### config.mk
export PLATFORM = asap7
export DESIGN_NAME = seg7_to_bcd_reader
export DESIGN_NICKNAME = d
export VERILOG_FILES = /design/src/rtl/seg7_to_bcd_reader.sv
export SDC_FILE = /design/constraint.sdc
export NUM_CORES = 1
export LEC_CHECK = 0
export ABC_AREA = 1
export BUFFER_PORTS_ARGS = -buffer_cell BUFx4_ASAP7_75t_R
export CAP_MARGIN = 20
export CORE_MARGIN = 2.5
export CORE_UTILIZATION = 42
export CORNER = TC
export CTS_CLUSTER_DIAMETER = 30
export DETAILED_ROUTE_END_ITERATION = 10
export GPL_TIMING_DRIVEN = 1
export HOLD_SLACK_MARGIN = 2.0
export SYNTH_ARGS = -nofsm -noshare
export SYNTH_HDL_FRONTEND = slang
export SYNTH_SLANG_ARGS = --single-unit
### constraint.sdc
# times in ps, capacitances in fF
create_clock -name clk -period 240 [get_ports clk]
set_input_delay 48 -clock clk [delete_from_list [all_inputs] [get_ports clk]]
set_output_delay 48 -clock clk [all_outputs]
set_load 0.5 [all_outputs]
### src/rtl/seg7_to_bcd_reader.sv
// Recovers the BCD digit from a 7-segment bus after a debounce of STABLE_CYCLES samples.
// Optional SEG7_READER_ERRCNT_EN adds a saturating err_cnt output counting illegal patterns.
module seg7_to_bcd_reader #(
  parameter int STABLE_CYCLES = 4,
  parameter int CNT_W         = 4
) (
  input  logic       clk,
  input  logic       rst,
  input  logic       en,
  input  logic [7:0] Seg,
  output logic [3:0] BCD,
  output logic       blank,
  output logic       valid,
`ifdef SEG7_READER_ERRCNT_EN
  output logic       err,
  output logic [7:0] err_cnt
`else
  output logic       err
`endif
);

  typedef enum logic [1:0] {
    IDLE   = 2'd0,
    SETTLE = 2'd1,
    LOCKED = 2'd2
  } state_t;

  localparam logic [CNT_W-1:0] CNT_ONE    = CNT_W'(1);
  localparam logic [CNT_W-1:0] CNT_COMMIT = CNT_W'(STABLE_CYCLES - 1);
  localparam logic [CNT_W-1:0] CNT_FULL   = CNT_W'(STABLE_CYCLES);

  state_t           state, state_nxt;
  logic [6:0]       seg_q, seg_q_nxt;
  logic [CNT_W-1:0] cnt, cnt_nxt;
  logic             commit;
  logic [6:0]       sample;
  logic             unused_dp;

  logic             dec_legal;
  logic             dec_blank;
  logic [3:0]       dec_digit;

  assign sample    = Seg[6:0];
  assign unused_dp = Seg[7];

  // Pattern classification, gfedcba order; the lamp test pattern 7F reads as 8.
  always_comb begin
    dec_legal = 1'b1;
    dec_blank = 1'b0;
    dec_digit = 4'd0;
    case (sample)
      7'h3F: dec_digit = 4'd0;
      7'h06: dec_digit = 4'd1;
      7'h5B: dec_digit = 4'd2;
      7'h4F: dec_digit = 4'd3;
      7'h66: dec_digit = 4'd4;
      7'h6D: dec_digit = 4'd5;
      7'h7D: dec_digit = 4'd6;
      7'h07: dec_digit = 4'd7;
      7'h7F: dec_digit = 4'd8;
      7'h6F: dec_digit = 4'd9;
      7'h00: dec_blank = 1'b1;
      default: dec_legal = 1'b0;
    endcase
  end

  always_ff @(posedge clk) begin
    if (rst) begin
      state <= IDLE;
      seg_q <= 7'd0;
      cnt   <= '0;
    end else begin
      state <= state_nxt;
      seg_q <= seg_q_nxt;
      cnt   <= cnt_nxt;
    end
  end

  // Debounce FSM: the first enabled sample always enters SETTLE, so a pattern that
  // happens to equal the cleared seg_q still needs the full count.
  always_comb begin
    state_nxt = state;
    seg_q_nxt = seg_q;
    cnt_nxt   = cnt;
    commit    = 1'b0;
    if (!en) begin
      state_nxt = IDLE;
      seg_q_nxt = 7'd0;
      cnt_nxt   = '0;
    end else begin
      seg_q_nxt = sample;
      case (state)
        IDLE: begin
          state_nxt = SETTLE;
          cnt_nxt   = CNT_ONE;
        end
        SETTLE: begin
          if (sample != seg_q) begin
            cnt_nxt = CNT_ONE;
          end else if (cnt == CNT_COMMIT) begin
            commit    = 1'b1;
            cnt_nxt   = CNT_FULL;
            state_nxt = LOCKED;
          end else begin
            cnt_nxt = cnt + CNT_ONE;
          end
        end
        LOCKED: begin
          if (sample != seg_q) begin
            state_nxt = SETTLE;
            cnt_nxt   = CNT_ONE;
          end else begin
            cnt_nxt = CNT_FULL;
          end
        end
        default: begin
          state_nxt = IDLE;
          cnt_nxt   = '0;
        end
      endcase
    end
  end

  always_ff @(posedge clk) begin
    if (rst) begin
      BCD   <= 4'd0;
      blank <= 1'b1;
      valid <= 1'b0;
      err   <= 1'b0;
    end else begin
      valid <= commit && dec_legal;
      err   <= commit && !dec_legal;
      if (commit && dec_legal) begin
        blank <= dec_blank;
        if (!dec_blank) begin
          BCD <= dec_digit;
        end
      end
    end
  end

`ifdef SEG7_READER_ERRCNT_EN
  always_ff @(posedge clk) begin
    if (rst) begin
      err_cnt <= 8'd0;
    end else if (commit && !dec_legal && (err_cnt != 8'hFF)) begin
      err_cnt <= err_cnt + 8'd1;
    end
  end
`endif

endmodule

### asap7_excerpts/config.mk
# Excerpt of asap7/config.mk
# The design's config.mk overrides what is set with ?=.
export DONT_USE_CELLS          = *x1p*_ASAP7* *xp*_ASAP7*
export DONT_USE_CELLS          += SDF* ICG*
export IO_PLACER_H             ?= M4
export IO_PLACER_V             ?= M5
export MIN_ROUTING_LAYER       ?= M2
export MIN_CLK_ROUTING_LAYER   ?= M4
export MAX_ROUTING_LAYER       ?= M7
### asap7_excerpts/tech.lef
# Excerpt of asap7/lef/asap7_tech_1x_201209.lef
LAYER M2
  TYPE ROUTING ;
  DIRECTION HORIZONTAL ;
  WIDTH 0.018 ;
  PITCH 0.045 0.036 ;
END M2
LAYER M3
  TYPE ROUTING ;
  DIRECTION VERTICAL ;
  PITCH 0.036 ;
  WIDTH 0.018 ;
END M3
LAYER M4
  TYPE ROUTING ;
  DIRECTION HORIZONTAL ;
  PITCH 0.048 ;
  WIDTH 0.024 ;
END M4
LAYER M5
  TYPE ROUTING ;
  DIRECTION VERTICAL ;
  PITCH 0.048 ;
  WIDTH 0.024 ;
END M5
LAYER M6
  TYPE ROUTING ;
  DIRECTION HORIZONTAL ;
  PITCH 0.064 ;
  WIDTH 0.032 ;
END M6
LAYER M7
  TYPE ROUTING ;
  DIRECTION VERTICAL ;
  PITCH 0.064 ;
  WIDTH 0.032 ;
  TYPE ROUTING ;
  DIRECTION VERTICAL ;
END M7
# Excerpt of asap7/lef/asap7sc7p5t_28_R_1x_220121a.lef
SITE asap7sc7p5t
  CLASS CORE ;
  SIZE 0.054 BY 0.270 ;
END asap7sc7p5t
### asap7_excerpts/setRC.tcl
# Excerpt of asap7/setRC.tcl
# Resistance in kohm and capacitance in fF, per um of wire. Final timing uses extracted values instead.
set_layer_rc -layer M2 -resistance 4.62311E-02 -capacitance 1.84542E-01
set_layer_rc -layer M3 -resistance 3.63251E-02 -capacitance 1.53955E-01
set_layer_rc -layer M4 -resistance 2.03083E-02 -capacitance 1.89434E-01
set_layer_rc -layer M5 -resistance 1.93005E-02 -capacitance 1.71593E-01
set_layer_rc -layer M6 -resistance 1.18619E-02 -capacitance 1.76146E-01
set_layer_rc -layer M7 -resistance 1.25311E-02 -capacitance 1.47030E-01
set_wire_rc -signal -resistance 3.23151E-02 -capacitance 1.73323E-01
set_wire_rc -clock -resistance 5.13971E-02 -capacitance 1.44549E-01
### asap7_excerpts/cells.lib
/* Parts of the Liberty data used for synthesis and timing (excerpt, values as in the source). It
   holds, for a selection of cell families, the type with the most total area after synthesis of run
   1. Some cells of the worst setup path after synthesis of run 1 are included. Some of that path's
   arcs have their delay table, with only the index points near the path's slews and loads. The
   other tables are samples, cut to their first index points. Units and nominal conditions, the same
   in each file, are given once. Other cells, attributes and tables are omitted. */
/* asap7/lib/NLDM/asap7sc7p5t_INVBUF_RVT_TT_nldm_220122.lib.gz */
library (asap7sc7p5t_INVBUF_RVT_TT_nldm_211120) {
  delay_model : table_lookup;
  capacitive_load_unit (1,ff);
  leakage_power_unit : "1pW";
  time_unit : "1ps";
  voltage_unit : "1V";
  input_threshold_pct_fall : 50;
  input_threshold_pct_rise : 50;
  nom_temperature : 25;
  nom_voltage : 0.7;
  output_threshold_pct_fall : 50;
  output_threshold_pct_rise : 50;
  slew_lower_threshold_pct_fall : 10;
  slew_lower_threshold_pct_rise : 10;
  slew_upper_threshold_pct_fall : 90;
  slew_upper_threshold_pct_rise : 90;
  operating_conditions (PVT_0P7V_25C) {
    process : 1;
    temperature : 25;
    voltage : 0.7;
  }
  lu_table_template (delay_template_7x7_x1) {
    variable_1 : input_net_transition;
    variable_2 : total_output_net_capacitance;
  }
  cell (BUFx6f_ASAP7_75t_R) {
    area : 0.1458;
    pin (Y) {
      direction : output;
      function : "A";
      timing () {
        related_pin : "A";
        timing_sense : positive_unate;
        timing_type : combinational;
        cell_rise (delay_template_7x7_x1) {
          index_1 ("5, 10");
          index_2 ("5.76, 11.52, 23.04");
          values ( \
            "17.1104, 21.3629, 29.3102", \
            "18.8364, 23.095, 31.0416" \
          );
        }
      }
    }
    pin (A) {
      direction : input;
      capacitance : 1.20287;
    }
  }
  cell (INVx2_ASAP7_75t_R) {
    area : 0.05832;
    pin (Y) {
      direction : output;
      function : "!A";
      timing () {
        related_pin : "A";
        timing_sense : negative_unate;
        timing_type : combinational;
        cell_fall (delay_template_7x7_x1) {
          index_1 ("10, 20, 40, 80");
          index_2 ("1.44, 2.88");
          values ( \
            "7.30973, 9.83937", \
            "9.59509, 12.9774", \
            "12.5998, 17.2747", \
            "16.4394, 22.9061" \
          );
        }
      }
    }
    pin (A) {
      direction : input;
      capacitance : 1.19281;
    }
  }
}
/* asap7/lib/NLDM/asap7sc7p5t_SEQ_RVT_TT_nldm_220123.lib */
library (asap7sc7p5t_SEQ_RVT_TT_nldm_220123) {
  power_lut_template (passive_power_template_7x1) {
    variable_1 : input_transition_time;
  }
  cell (DFFHQNx1_ASAP7_75t_R) {
    area : 0.2916;
    leakage_power () {
      value : 229.737;
    }
    pin (QN) {
      direction : output;
      function : "IQN";
    }
    pin (CLK) {
      direction : input;
      capacitance : 0.474736;
      internal_power () {
        when : "(!D * !QN)";
        fall_power (passive_power_template_7x1) {
          index_1 ("5, 10");
          values ( \
            "0.573837, 0.570405" \
          );
        }
      }
    }
    pin (D) {
      direction : input;
      capacitance : 0.558822;
    }
    ff (IQN,IQNN) {
      clocked_on : "CLK";
      next_state : "!D";
    }
  }
}
/* asap7/lib/NLDM/asap7sc7p5t_SIMPLE_RVT_TT_nldm_211120.lib.gz */
library (asap7sc7p5t_SIMPLE_RVT_TT_nldm_211120) {
  lu_table_template (delay_template_7x7_x1) {
    variable_1 : input_net_transition;
    variable_2 : total_output_net_capacitance;
  }
  cell (AND2x4_ASAP7_75t_R) {
    area : 0.1458;
    pin (Y) {
      direction : output;
      function : "(A * B)";
      timing () {
        related_pin : "B";
        timing_sense : positive_unate;
        timing_type : combinational;
        cell_fall (delay_template_7x7_x1) {
          index_1 ("20, 40");
          index_2 ("2.88, 5.76");
          values ( \
            "23.5853, 26.6441", \
            "29.9107, 33.0329" \
          );
        }
      }
    }
    pin (A) {
      direction : input;
      capacitance : 1.02282;
    }
    pin (B) {
      direction : input;
      capacitance : 0.986417;
    }
  }
  cell (NAND2x1_ASAP7_75t_R) {
    area : 0.08748;
    leakage_power () {
      value : 91.2355;
    }
    pin (Y) {
      direction : output;
      function : "(!A) + (!B)";
    }
    pin (A) {
      direction : input;
      capacitance : 0.990183;
    }
    pin (B) {
      direction : input;
      capacitance : 0.990331;
    }
  }
  cell (NAND3x2_ASAP7_75t_R) {
    area : 0.2916;
    pin (Y) {
      direction : output;
      function : "(!A) + (!B) + (!C)";
      timing () {
        related_pin : "A";
        timing_sense : negative_unate;
        timing_type : combinational;
        cell_fall (delay_template_7x7_x1) {
          index_1 ("10, 20, 40, 80");
          index_2 ("2.88, 5.76, 11.52, 23.04");
          values ( \
            "10.8631, 14.9708, 23.1265, 39.2399", \
            "13.6165, 18.1345, 26.3446, 42.5272", \
            "17.1757, 23.1942, 32.6091, 48.7852", \
            "21.2794, 29.3713, 41.9062, 61.3788" \
          );
        }
      }
    }
    pin (A) {
      direction : input;
      capacitance : 2.64384;
    }
    pin (B) {
      direction : input;
      capacitance : 2.58437;
    }
    pin (C) {
      direction : input;
      capacitance : 2.38467;
    }
  }
  cell (NOR2x1_ASAP7_75t_R) {
    area : 0.08748;
    leakage_power () {
      value : 82.0628;
    }
    pin (Y) {
      direction : output;
      function : "(!A * !B)";
      timing () {
        related_pin : "A";
        timing_sense : negative_unate;
        timing_type : combinational;
        cell_rise (delay_template_7x7_x1) {
          index_1 ("10, 20, 40");
          index_2 ("0.72, 1.44, 2.88, 5.76");
          values ( \
            "11.0345, 13.9278, 19.6124, 30.8605", \
            "13.4771, 16.6966, 22.4117, 33.688", \
            "16.7342, 20.6124, 27.3509, 39.1046" \
          );
        }
      }
    }
    pin (A) {
      direction : input;
      capacitance : 1.00136;
    }
    pin (B) {
      direction : input;
      capacitance : 1.01718;
    }
  }
  cell (NOR2x2_ASAP7_75t_R) {
    area : 0.1458;
    pin (Y) {
      direction : output;
      function : "(!A * !B)";
      timing () {
        related_pin : "B";
        timing_sense : negative_unate;
        timing_type : combinational;
        cell_rise (delay_template_7x7_x1) {
          index_1 ("10, 20");
          index_2 ("2.88, 5.76, 11.52");
          values ( \
            "12.8734, 18.6496, 29.9308", \
            "16.01, 21.7877, 33.1574" \
          );
        }
      }
    }
    pin (A) {
      direction : input;
      capacitance : 1.93079;
    }
    pin (B) {
      direction : input;
      capacitance : 2.05083;
    }
  }
}
# [The excerpt's cells in the synthesized netlist of run 1]
[synth_cell_usage] lib_cell="DFFHQNx1" n=20 area_um2=5.832
[synth_cell_usage] lib_cell="NOR2x1" n=25 area_um2=2.187
[synth_cell_usage] lib_cell="NAND2x1" n=16 area_um2=1.400
[synth_cell_usage] lib_cell="BUFx6f" n=7 area_um2=1.021
[synth_cell_usage] lib_cell="NOR2x2" n=7 area_um2=1.021
[synth_cell_usage] lib_cell="NAND3x2" n=2 area_um2=0.583
[synth_cell_usage] lib_cell="AND2x4" n=3 area_um2=0.437
[synth_cell_usage] lib_cell="INVx2" n=3 area_um2=0.175
[synth_cell_usage] lib_cell="other types (17)" n=89 area_um2=9.550
[synth_cell_usage] lib_cell="total" n=172 area_um2=22.205

# [Slew, load and delay along the worst setup path after synthesis of run 1]
# No wires, ideal clock.
[synth_launch] path_kind="input-to-reg" input_arrival_ps=48.0
[synth_arcs] lib_cell="BUFx6f" pins="A to Y" edge_in_out="rise to rise" input_slew_ps=0.0 fanout=9 load_cap_fF=7.80 cell_delay_ps=16.9
[synth_arcs] lib_cell="NAND2x1" pins="B to Y" edge_in_out="rise to fall" input_slew_ps=15.7 fanout=1 load_cap_fF=2.04 cell_delay_ps=13.7
[synth_arcs] lib_cell="NOR2x2" pins="B to Y" edge_in_out="fall to rise" input_slew_ps=17.5 fanout=2 load_cap_fF=3.11 cell_delay_ps=15.7
[synth_arcs] lib_cell="INVx2" pins="A to Y" edge_in_out="rise to fall" input_slew_ps=20.0 fanout=2 load_cap_fF=2.10 cell_delay_ps=11.1
[synth_arcs] lib_cell="NOR2x1" pins="A to Y" edge_in_out="fall to rise" input_slew_ps=11.8 fanout=2 load_cap_fF=2.03 cell_delay_ps=16.8
[synth_arcs] lib_cell="NOR2x1" pins="B to Y" edge_in_out="rise to fall" input_slew_ps=24.3 fanout=1 load_cap_fF=2.27 cell_delay_ps=18.9
[synth_arcs] lib_cell="NAND3x2" pins="C to Y" edge_in_out="fall to rise" input_slew_ps=21.1 fanout=3 load_cap_fF=4.16 cell_delay_ps=26.0
[synth_arcs] lib_cell="NAND3x2" pins="A to Y" edge_in_out="rise to fall" input_slew_ps=32.7 fanout=8 load_cap_fF=7.38 cell_delay_ps=23.9
[synth_arcs] lib_cell="AND2x4" pins="B to Y" edge_in_out="fall to fall" input_slew_ps=32.8 fanout=1 load_cap_fF=1.93 cell_delay_ps=26.6
[synth_arcs] lib_cell="NOR2x2" pins="A to Y" edge_in_out="fall to rise" input_slew_ps=8.8 fanout=1 load_cap_fF=0.56 cell_delay_ps=8.8
[synth_path_end] arrival_ps=226.4 t_required_ps=219.6 slack_ps=-6.8

==> impl_metrics.toml, run 1 <==
[synthesis]
synthDominantCellAreaShare_pct = 26.26
ys_seq_elements = 20
yosysSeqAreaShare_pct = 26.26
netlist_instances = 172
netlist_area_um2 = 22.21
avgSynthCellArea_um2 = 0.1291
ys_types = 25
yosys-top-cells-area = "DFFHQNx1, NOR2x1, NAND2x1, NAND2x2, AND3x1"
yosysWarnings = 1
syn-num-nets = 183
synth_top_area_cell = "DFFHQNx1"

[worst_hold_path]
hp-class = "input port to flip-flop"

[placed_design]
port_buffers = 16
place_hpwl_um = 299.2
gp_congestion = 0.5083
post-place-cells = 252
pre_cts_slack_ps = -31.35

[drt]
post-route-drc-count = 0
routed_via_density = 5.086
first_iter_violations = 33
vias = 1307
wl_m3_um = 155
m2_length_um = 136
avgRoutedWirePerCell_um = 1.288
drt_wl_total_um = 331
firstDrtPassIters = 2
wl_m4_um = 29
final_antenna_net_count = 0

[sta]
finalHoldViolCount = 0
finalMaxSlewViolations = 0
period_minus_slack_ps = 236.4
setup_tns_ps = 0
holdWs_ps = 9.998
setup_slack_ps = 3.609
fmaxAchievable_mhz = 4230
setup_violations = 0
maxSlewHeadroom_pct = 83.63
rsz0062_at_grt = "true"
fin_crit_sh_pct = 98.50
tightestPinTransition_ps = 52.37
skew_ps = 3.909

[layout]
mostFrequentLayoutCells = "BUFx3, NOR2x1, DFFHQNx1"
instances_no_fill = 257
drive_gt1_share_pct = 49.76
nets = 217
layout-area-overhead-vs-synth_pct = 21.21
fill_cells = 282
antenna_cells_inserted = 0
final_common_cell = "BUFx3"

[worst_setup_path]
critPathArrivalTime_ps = 274
end_kind = "flip-flop"
crit_path_top_delay_cell = "DFFHQNx1"
cp_top_family = "simple AND/OR/NAND/NOR gates"
max_stage_delay_ps = 64
crit_type = "flip-flop to flip-flop"
path_buf_inv = 0
cp_cell_sequence = "XOR2x2 -> NAND2x2 -> NOR2x2 -> NAND2x2 -> NOR3x2 -> NAND3x2 -> OAI21x1 -> NOR2x2"
required_ps = 277
cp_max_fo = 8
cp-start-kind = "flip-flop"

[die]
die_x_um = 12.27
die_y_um = 12.27
start_util_pct = 44.04
row_count = 26
num_io_pins = 18
core_um2 = 50.42
dieArea_um2 = 150.6

[global_routing]
grt_max_degree = 13
grt_overflow = 0
grt_pass1_wl_um = 581
grt_pass1_vias = 1351
gr-usage-all-layers_pct = 2.935

[clock_tree]
insertion_delay_ps = 48
htreeDepth = 1
clkSinkCount = 20
clk_path_buf_depth = 2
cts_tree = "done"
cts_buffers = 3
root_buffer = "BUFx2"
path_clk_slew_ps = 37

[pwr]
p_leak_uw = 0.02502
power_density_nw_per_um2 = 7254
fin_total_pwr_uw = 195.2
vdd_ir_drop_max_mv = 1.992

[outcome]
status = "completed"

[flow_run]
maxCapViolCount = 0
## area by class of cell
| type | count | area, um^2 | share of cell area [%] |
|---|---|---|---|
| clock buffer | 3 | 0.2187 | 0.8126 |
| tap | 52 | 1.516 | 5.634 |
| inverter | 23 | 1.108 | 4.117 |
| sequential | 20 | 5.832 | 21.67 |
| multi-input combinational | 120 | 14.61 | 54.28 |
| timing repair buffer | 38 | 3.558 | 13.22 |
| clock inverter | 1 | 0.07290 | 0.2709 |
## flip-flops by register name, indices dropped and copies added (netlist names)
register and flops:
seg_q 7, BCD 4, cnt 4, state 2
blank 1, err 1, valid 1
## path summary, 6_finish.rpt
| check | startpoint | endpoint | slack, ps | depth (start not counted) |
|---|---|---|---|---|
| max | seg_q[0]$_SDFF_PP0_ | BCD[2]$_SDFFE_PP0P_ | 4 | 8 |
| min | rst | BCD[3]$_SDFFE_PP0P_ | 10 | 2 |
| min reg2reg | BCD[1]$_SDFFE_PP0P_ | BCD[1]$_SDFFE_PP0P_ | 66 | 2 |
| max reg2reg | seg_q[0]$_SDFF_PP0_ | BCD[2]$_SDFFE_PP0P_ | 4 | 8 |
## what timing repair did
item | 4_1_cts | 5_1_grt
gates resized for setup | 0 | 0
setup buffers | 0 | 1
setup endpoints to repair | 3 | 5
hold buffers | 0 | 0
pin swaps | 7 | 4
## per-stage QoR
stage                     util (%)  area [um^2]
final                        53.38        26.91
after global routing         53.38        26.91
after CTS                    53.21        26.83
after detailed placement     52.63        26.54
after global placement       52.63        26.54
after floorplan                  -        23.30
## layer usage
metal	vias to the layer above	share of wire (%)	global-route usage, %
M1	592	-	-
M2	665	41	6.152
M3	43	47	5.823
M4	7	8.8	1.588
M5	0	3.0	0.6486
M6	0	0	0
M7	-	0	0
## cell families after synthesis
group           share of synthesized area (%)
xor+xnor                                7.945
flops                                   26.26
buf+inv                                 10.11
compound gates                          7.682
simple gates                            48.00
## cell usage after synthesis (all sizes together)
master	instances
AO22	1
NAND3	8
NOR3	6
AOI21	1
BUF	9
OA21	8
NOR2	32
NAND2	25
DFFHQN	20
XOR2	6
XNOR2	5
AND3	14
OAI21	4
AND2	7
INV	23
AO21	2
OR3	1
## where the power goes
part | leakage (uW) | switching (uW) | internal [uW]
Combinational | 0.0203 | 26.7 | 21.0
Clock | 0.000281 | 32.4 | 14.7
Sequential | 0.00442 | 1.06 | 99.4
No activity file was read; power rests on OpenSTA's default activity.
==> run 2: changes to the inputs <==
--- a/config.mk
+++ b/config.mk
@@ -6,15 +6,16 @@
 export NUM_CORES = 1
 export LEC_CHECK = 0
 export ABC_AREA = 1
+export ABC_CLOCK_PERIOD_IN_PS = 240
 export BUFFER_PORTS_ARGS = -buffer_cell BUFx4_ASAP7_75t_R
 export CAP_MARGIN = 20
 export CORE_MARGIN = 2.5
-export CORE_UTILIZATION = 42
+export CORE_UTILIZATION = 45
 export CORNER = TC
 export CTS_CLUSTER_DIAMETER = 30
 export DETAILED_ROUTE_END_ITERATION = 10
-export GPL_TIMING_DRIVEN = 1
 export HOLD_SLACK_MARGIN = 2.0
+export PLACE_DENSITY = 0.68
 export SYNTH_ARGS = -nofsm -noshare
 export SYNTH_HDL_FRONTEND = slang
 export SYNTH_SLANG_ARGS = --single-unit
==> impl_metrics.toml, run 2 (synthesis gave the netlist of run 1 again) <==
[drt]
wl_m4_um = 29
post-route-drc-count = 0
vias = 1289
avgRoutedWirePerCell_um = 1.285
drt_wl_total_um = 329
wl_m3_um = 162
routed_via_density = 5.035
final_antenna_net_count = 0
firstDrtPassIters = 3
first_iter_violations = 27
m2_length_um = 128

[outcome]
status = "complete, but fails checks"
violations = "negative setup slack"

[pwr]
p_leak_uw = 0.02533
power_density_nw_per_um2 = 7376
vdd_ir_drop_max_mv = 1.957
p_comb_share_pct = 23.9
power_switching_uw = 58.22
switching_share_pct = 29.23
seqPwrFrac_pct = 50.4
clkPwrFrac_pct = 25.7
intPower_uw = 140.9

[worst_setup_path]
required_ps = 276
cp_cell_sequence = "XOR2x2 -> NAND2x2 -> NOR2x2 -> NAND2x2 -> NOR3x2 -> NAND3x2 -> OAI21x1 -> NOR2x2"
max_stage_delay_ps = 64
cp-start-kind = "flip-flop"
r2r_start = "seg_q[4]$_SDFF_PP0_"
r2r-end = "BCD[0]$_SDFFE_PP0P_"
crit_type = "flip-flop to flip-flop"
ff2ff_path_depth = 8
critPathArrivalTime_ps = 277
end_kind = "flip-flop"
crit_path_top_delay_cell = "DFFHQNx1"
cp_max_fo = 8
regToRegSetupSlack_ps = -1

[global_routing]
gr-usage-all-layers_pct = 2.970
grt_pass1_vias = 1355
grt_pass1_wl_um = 576
grt_overflow = 0
grt_max_degree = 12

[clock_tree]
postCtsHoldBufs = 0
cts_tree = "done"
clkSinkCount = 20
cts_buffers = 3
root_buffer = "BUFx2"
htreeDepth = 1
insertion_delay_ps = 48
path_clk_slew_ps = 37
clk_path_buf_depth = 2

[placed_design]
gp_congestion = 0.5033
place_hpwl_um = 298.5
postPlaceCellArea_um2 = 26.56
port_buffers = 16
pre_cts_slack_ps = -31.01
post-place-cells = 251

[sta]
fin_crit_sh_pct = 100.4
finalHoldViolCount = 0
skew_ps = 5.432
tightestPinTransition_ps = 50.76
finalMaxSlewViolations = 0
maxSlewHeadroom_pct = 84.14
period_minus_slack_ps = 241.0
rsz0062_at_grt = "true"
holdWs_ps = 12.56
setup_slack_ps = -0.9682
setup_violations = 3
fmaxAchievable_mhz = 4150

[die]
start_util_pct = 47.22
die_x_um = 12.02
core_um2 = 47.02
die_y_um = 12.02
dieArea_um2 = 144.6
num_io_pins = 18
row_count = 25

[layout]
antenna_cells_inserted = 0
final_core_util_pct = 57.43
final_common_cell = "BUFx3"
mostFrequentLayoutCells = "BUFx3, NOR2x1, DFFHQNx1"
instances_no_fill = 256
drive_gt1_share_pct = 50.49
stdcell_area_um2 = 27.00
nets = 218
layout-area-overhead-vs-synth_pct = 21.60
largest_register_ffs = 7
top_register = "seg_q"
largestRegisters = "seg_q (7), BCD (4), cnt (4)"

[worst_hold_path]
worst_hold_path.endpoint = "BCD[3]$_SDFFE_PP0P_"
hp-class = "input port to flip-flop"
hold_start = "rst"
whs_path_depth = 2

[flow_run]
maxCapViolCount = 0
==> run 2: cell types whose count changed in the layout (fill, tap and decap cells not counted), sizes merged <==
cell,delta
INV,-1
BUF,+2
==> run 2: repair_timing <==
action | 4_1_cts | 5_1_grt
pin swaps | 9 | 2
setup buffers | 0 | 1
endpoints found under the hold margin | 0 | 0
resized for setup | 0 | 1
endpoints found under the setup margin | 4 | 7
==> run 2: worst max path at each step <==
| stage | slack (ps) | endpoint | startpoint |
|---|---|---|---|
| 2_1_floorplan | -0.6 | BCD[0]$_SDFFE_PP0P_ | Seg[1] |
| 5_1_grt | -13 | BCD[0]$_SDFFE_PP0P_ | seg_q[4]$_SDFF_PP0_ |
| 6_report | -1 | BCD[0]$_SDFFE_PP0P_ | seg_q[4]$_SDFF_PP0_ |
| 4_1_cts | -1 | BCD[1]$_SDFFE_PP0P_ | seg_q[4]$_SDFF_PP0_ |
| 3_3_place_gp | -26 | BCD[0]$_SDFFE_PP0P_ | Seg[5] |
| 3_5_place_dp | -31 | BCD[3]$_SDFFE_PP0P_ | Seg[5] |
==> run 2: per-layer routing <==
layer / GRT usage, % / up-vias / part of all wire, %
M1: - / 594 / -
M5: 1.076 / 0 / 2.7
M4: 1.378 / 6 / 8.8
M7: 0 / - / 0
M2: 5.860 / 661 / 39
M6: 0 / 0 / 0
M3: 6.062 / 28 / 49
==> run 2: final cells by class <==
type,instances,area [um^2]
Fill cell,276,20.02
Timing Repair Buffer,39,3.645
Multi-Input combinational cell,120,14.62
Inverter,23,1.108
Tap cell,50,1.458
Sequential cell,20,5.832
Clock buffer,4,0.3353
==> run 2: worst max-delay path: cells and delay by family (launching register included) <==
| family | cells | cell delay [ps] |
|---|---|---|
| flops | 1 | 64 |
| xor+xnor | 1 | 35 |
| simple gates | 6 | 106 |
| compound gates | 1 | 21 |
==> run 2: per-stage QoR <==
stage / total power, uW / TNS [ps]
2_1_floorplan: 149.6 / -1.947
3_3_place_gp: 152.2 / -210.3
3_5_place_dp: 152.8 / -236.1
4_1_cts: 200.3 / -1.817
5_1_grt: 204.7 / -53.95
6_report: 199.2 / -1.602
==> run 2: power by group through the flow <==
stage          clock, uW  sequential (uW)  combinational [uW]
2_1_floorplan          0              105                44.4
3_3_place_gp           0              105                47.4
3_5_place_dp           0              105                48.0
4_1_cts             51.9              100                48.0
5_1_grt             54.3              101                49.9
6_report            51.1              100                47.6
==> run 3: changes to the inputs <==
--- a/config.mk
+++ b/config.mk
@@ -5,7 +5,6 @@
 export SDC_FILE = /design/constraint.sdc
 export NUM_CORES = 1
 export LEC_CHECK = 0
-export ABC_AREA = 1
 export ABC_CLOCK_PERIOD_IN_PS = 240
 export BUFFER_PORTS_ARGS = -buffer_cell BUFx4_ASAP7_75t_R
 export CAP_MARGIN = 20
@@ -15,7 +14,7 @@
 export CTS_CLUSTER_DIAMETER = 30
 export DETAILED_ROUTE_END_ITERATION = 10
 export HOLD_SLACK_MARGIN = 2.0
-export PLACE_DENSITY = 0.68
+export PLACE_DENSITY = 0.69
 export SYNTH_ARGS = -nofsm -noshare
 export SYNTH_HDL_FRONTEND = slang
 export SYNTH_SLANG_ARGS = --single-unit
==> impl_metrics.toml, run 3 <==
[worst_hold_path]
worst_hold_path.endpoint = "BCD[1]$_SDFFE_PP0P_"
hp-class = "input port to flip-flop"
hold_start = "rst"
whs_path_depth = 2

[worst_setup_path]
required_ps = 273
r2r-end = "err$_SDFF_PP0_"
cp-start-kind = "flip-flop"
critPathArrivalTime_ps = 282
r2r_start = "seg_q[0]$_SDFF_PP0_"
ff2ff_path_depth = 6
cp_max_fo = 4
crit_type = "flip-flop to flip-flop"
regToRegSetupSlack_ps = -9
end_kind = "flip-flop"

[clock_tree]
clk_path_buf_depth = 2
postCtsHoldBufs = 0
cts_tree = "done"
cts_buffers = 3
root_buffer = "BUFx2"
clkSinkCount = 20
htreeDepth = 1
path_clk_slew_ps = 31
insertion_delay_ps = 45

[drt]
vias = 1062
drt_wl_total_um = 262
final_antenna_net_count = 0
firstDrtPassIters = 2
avgRoutedWirePerCell_um = 1.365
post-route-drc-count = 0
routed_via_density = 5.531
first_iter_violations = 7

[synthesis]
synthDominantCellAreaShare_pct = 36.60
yosys-top-cells-area = "DFFHQNx1, XOR2x2, AND3x1, AND2x2, INVx1"
syn-num-nets = 128
synth_xor_area_share_pct = 9.058
synth-compound-area-share_pct = 11.25
synth_top_area_cell = "DFFHQNx1"
yosysMostFrequentCell = "DFFHQNx1"
netlist_instances = 117
synthTopCellsByCount = "DFFHQNx1, AND3x1, INVx1"
synth_ff_type = "DFFHQNx1"
netlist_area_um2 = 15.94
yosys.area_share.simple_pct = 33.94
yosysWarnings = 1
synth-adder-area-share_pct = 0
ys_types = 29
ys_seq_elements = 20
async_reset_ff_share_pct = 0
yosysSeqAreaShare_pct = 36.60
synth_comb_area_leader = "simple AND/OR/NAND/NOR gates"
avgSynthCellArea_um2 = 0.1362

[die]
die_x_um = 10.95
num_io_pins = 18
core_um2 = 33.37
die_y_um = 10.95
start_util_pct = 47.75
row_count = 21
dieArea_um2 = 119.9

[layout]
stdcell_area_um2 = 20.47
mostFrequentLayoutCells = "DFFHQNx1, BUFx3, BUFx4"
nets = 163
top_register = "seg_q"
largest_register_ffs = 7
antenna_cells_inserted = 0
final_common_cell = "DFFHQNx1"
layout-area-overhead-vs-synth_pct = 28.45
fill_cells = 187
instances_no_fill = 192
largestRegisters = "seg_q (7), BCD (4), cnt (4)"
drive_gt1_share_pct = 49.33

[sta]
finalHoldViolCount = 0
tightestPinTransition_ps = 44.17
rsz0062_at_grt = "true"
fmaxAchievable_mhz = 4010
setup_violations = 9
period_minus_slack_ps = 249.4
finalMaxSlewViolations = 0
setup_slack_ps = -9.368
holdWs_ps = 19.01
skew_ps = 4.026
fin_crit_sh_pct = 103.9
maxSlewHeadroom_pct = 86.20

[global_routing]
grt_overflow = 0
grt_pass1_vias = 1056
grt_pass1_wl_um = 461
gr-usage-all-layers_pct = 2.856
grt_max_degree = 11

[placed_design]
port_buffers = 16
post-place-cells = 188
gp_congestion = 0.4794
pre_cts_slack_ps = -48.72
place_hpwl_um = 228.1
postPlaceCellArea_um2 = 20.16

[pwr]
p_comb_share_pct = 17.0
p_leak_uw = 0.02004
switching_share_pct = 23.59
seqPwrFrac_pct = 59.7
clkPwrFrac_pct = 23.3
intPower_uw = 128.4
vdd_ir_drop_max_mv = 7.190
power_density_nw_per_um2 = 8209
power_switching_uw = 39.65

[outcome]
status = "complete, but fails checks"
violations = "negative setup slack"

[flow_run]
maxCapViolCount = 0
run 3: changes by cell type after synthesis, moves of 4 or more:
cell / change
BUFx6f: -5
NAND2x1: -12
NOR3x1: -4
NAND2x2: -9
AND4x1: +5
NOR2x1: -24
XNOR2x2: -5
INVx1: -4
NOR2x2: -7
AND2x2: +5
run 3: what timing repair did:
item / CTS / global route
setup buffers: 2 / 0
resized for setup: 1 / 0
setup endpoints to repair: 9 / 11
pin swaps: 12 / 3
run 3: power groups by stage:
| stage | Clock [uW] | Combinational (uW) | Sequential (uW) |
|---|---|---|---|
| floorplan | 0 | 21.1 | 105 |
| global placement | 0 | 28.4 | 104 |
| detailed placement | 0 | 28.5 | 105 |
| CTS | 40.9 | 28.8 | 100 |
| global route | 42.9 | 29.9 | 100 |
| finish | 39.2 | 28.6 | 100 |
run 3: worst max path at each step:
stage,slack (ps),cells after the start,startpoint,endpoint
final,-9,6,seg_q[0]$_SDFF_PP0_,err$_SDFF_PP0_
after global routing,-15,6,seg_q[0]$_SDFF_PP0_,valid$_SDFF_PP0_
after CTS,-10,6,seg_q[0]$_SDFF_PP0_,valid$_SDFF_PP0_
after detailed placement,-49,7,Seg[3],BCD[3]$_SDFFE_PP0P_
after global placement,-48,7,Seg[3],BCD[3]$_SDFFE_PP0P_
after floorplan,-39,7,Seg[3],BCD[3]$_SDFFE_PP0P_
run 3: cell type report:
cell class	instances	area, um^2	share of cell area [%]
flip-flops and latches	20	5.832	28.49
clock buffers	3	0.2187	1.068
repair buffers	36	3.499	17.09
well taps	42	1.225	5.983
multi-input cells	76	9.040	44.16
inverters	15	0.6561	3.205
run 3: kinds of logic after synthesis:
group,Yosys count
DFF,20
AOI/OAI and AO/OA,15
xor gates and xnor gates,9
buffers and inverters,21
and+or+nand+nor,52
run 3: worst max-delay path, cell delays in order (launching register included):
cell and delay, ps:
DFFHQNx1 55, XOR2x2 35, AND4x1 31, AND4x2 40, AND2x4 22, AND3x4 28
AND3x1 25
run 3: metrics by stage:
stage	TNS, ps	total power [uW]	util, %
2_1_floorplan	-243.4	125.8	-
6_report	-52.35	168.0	61.34
5_1_grt	-109.6	173.1	61.34
3_3_place_gp	-447.0	132.9	60.42
4_1_cts	-72.28	169.9	61.77
3_5_place_dp	-459.5	133.1	60.42
run 3: per-layer routing:
| layer | up-vias | global-route usage, % | routed length, um |
|---|---|---|---|
| M1 | 470 | - | - |
| M2 | 550 | 6.200 | 116 |
| M4 | 6 | 1.750 | 20 |
| M5 | 0 | 1.076 | 11 |
| M3 | 36 | 5.000 | 113 |
| M7 | - | 0 | 0 |
| M6 | 0 | 0 | 0 |
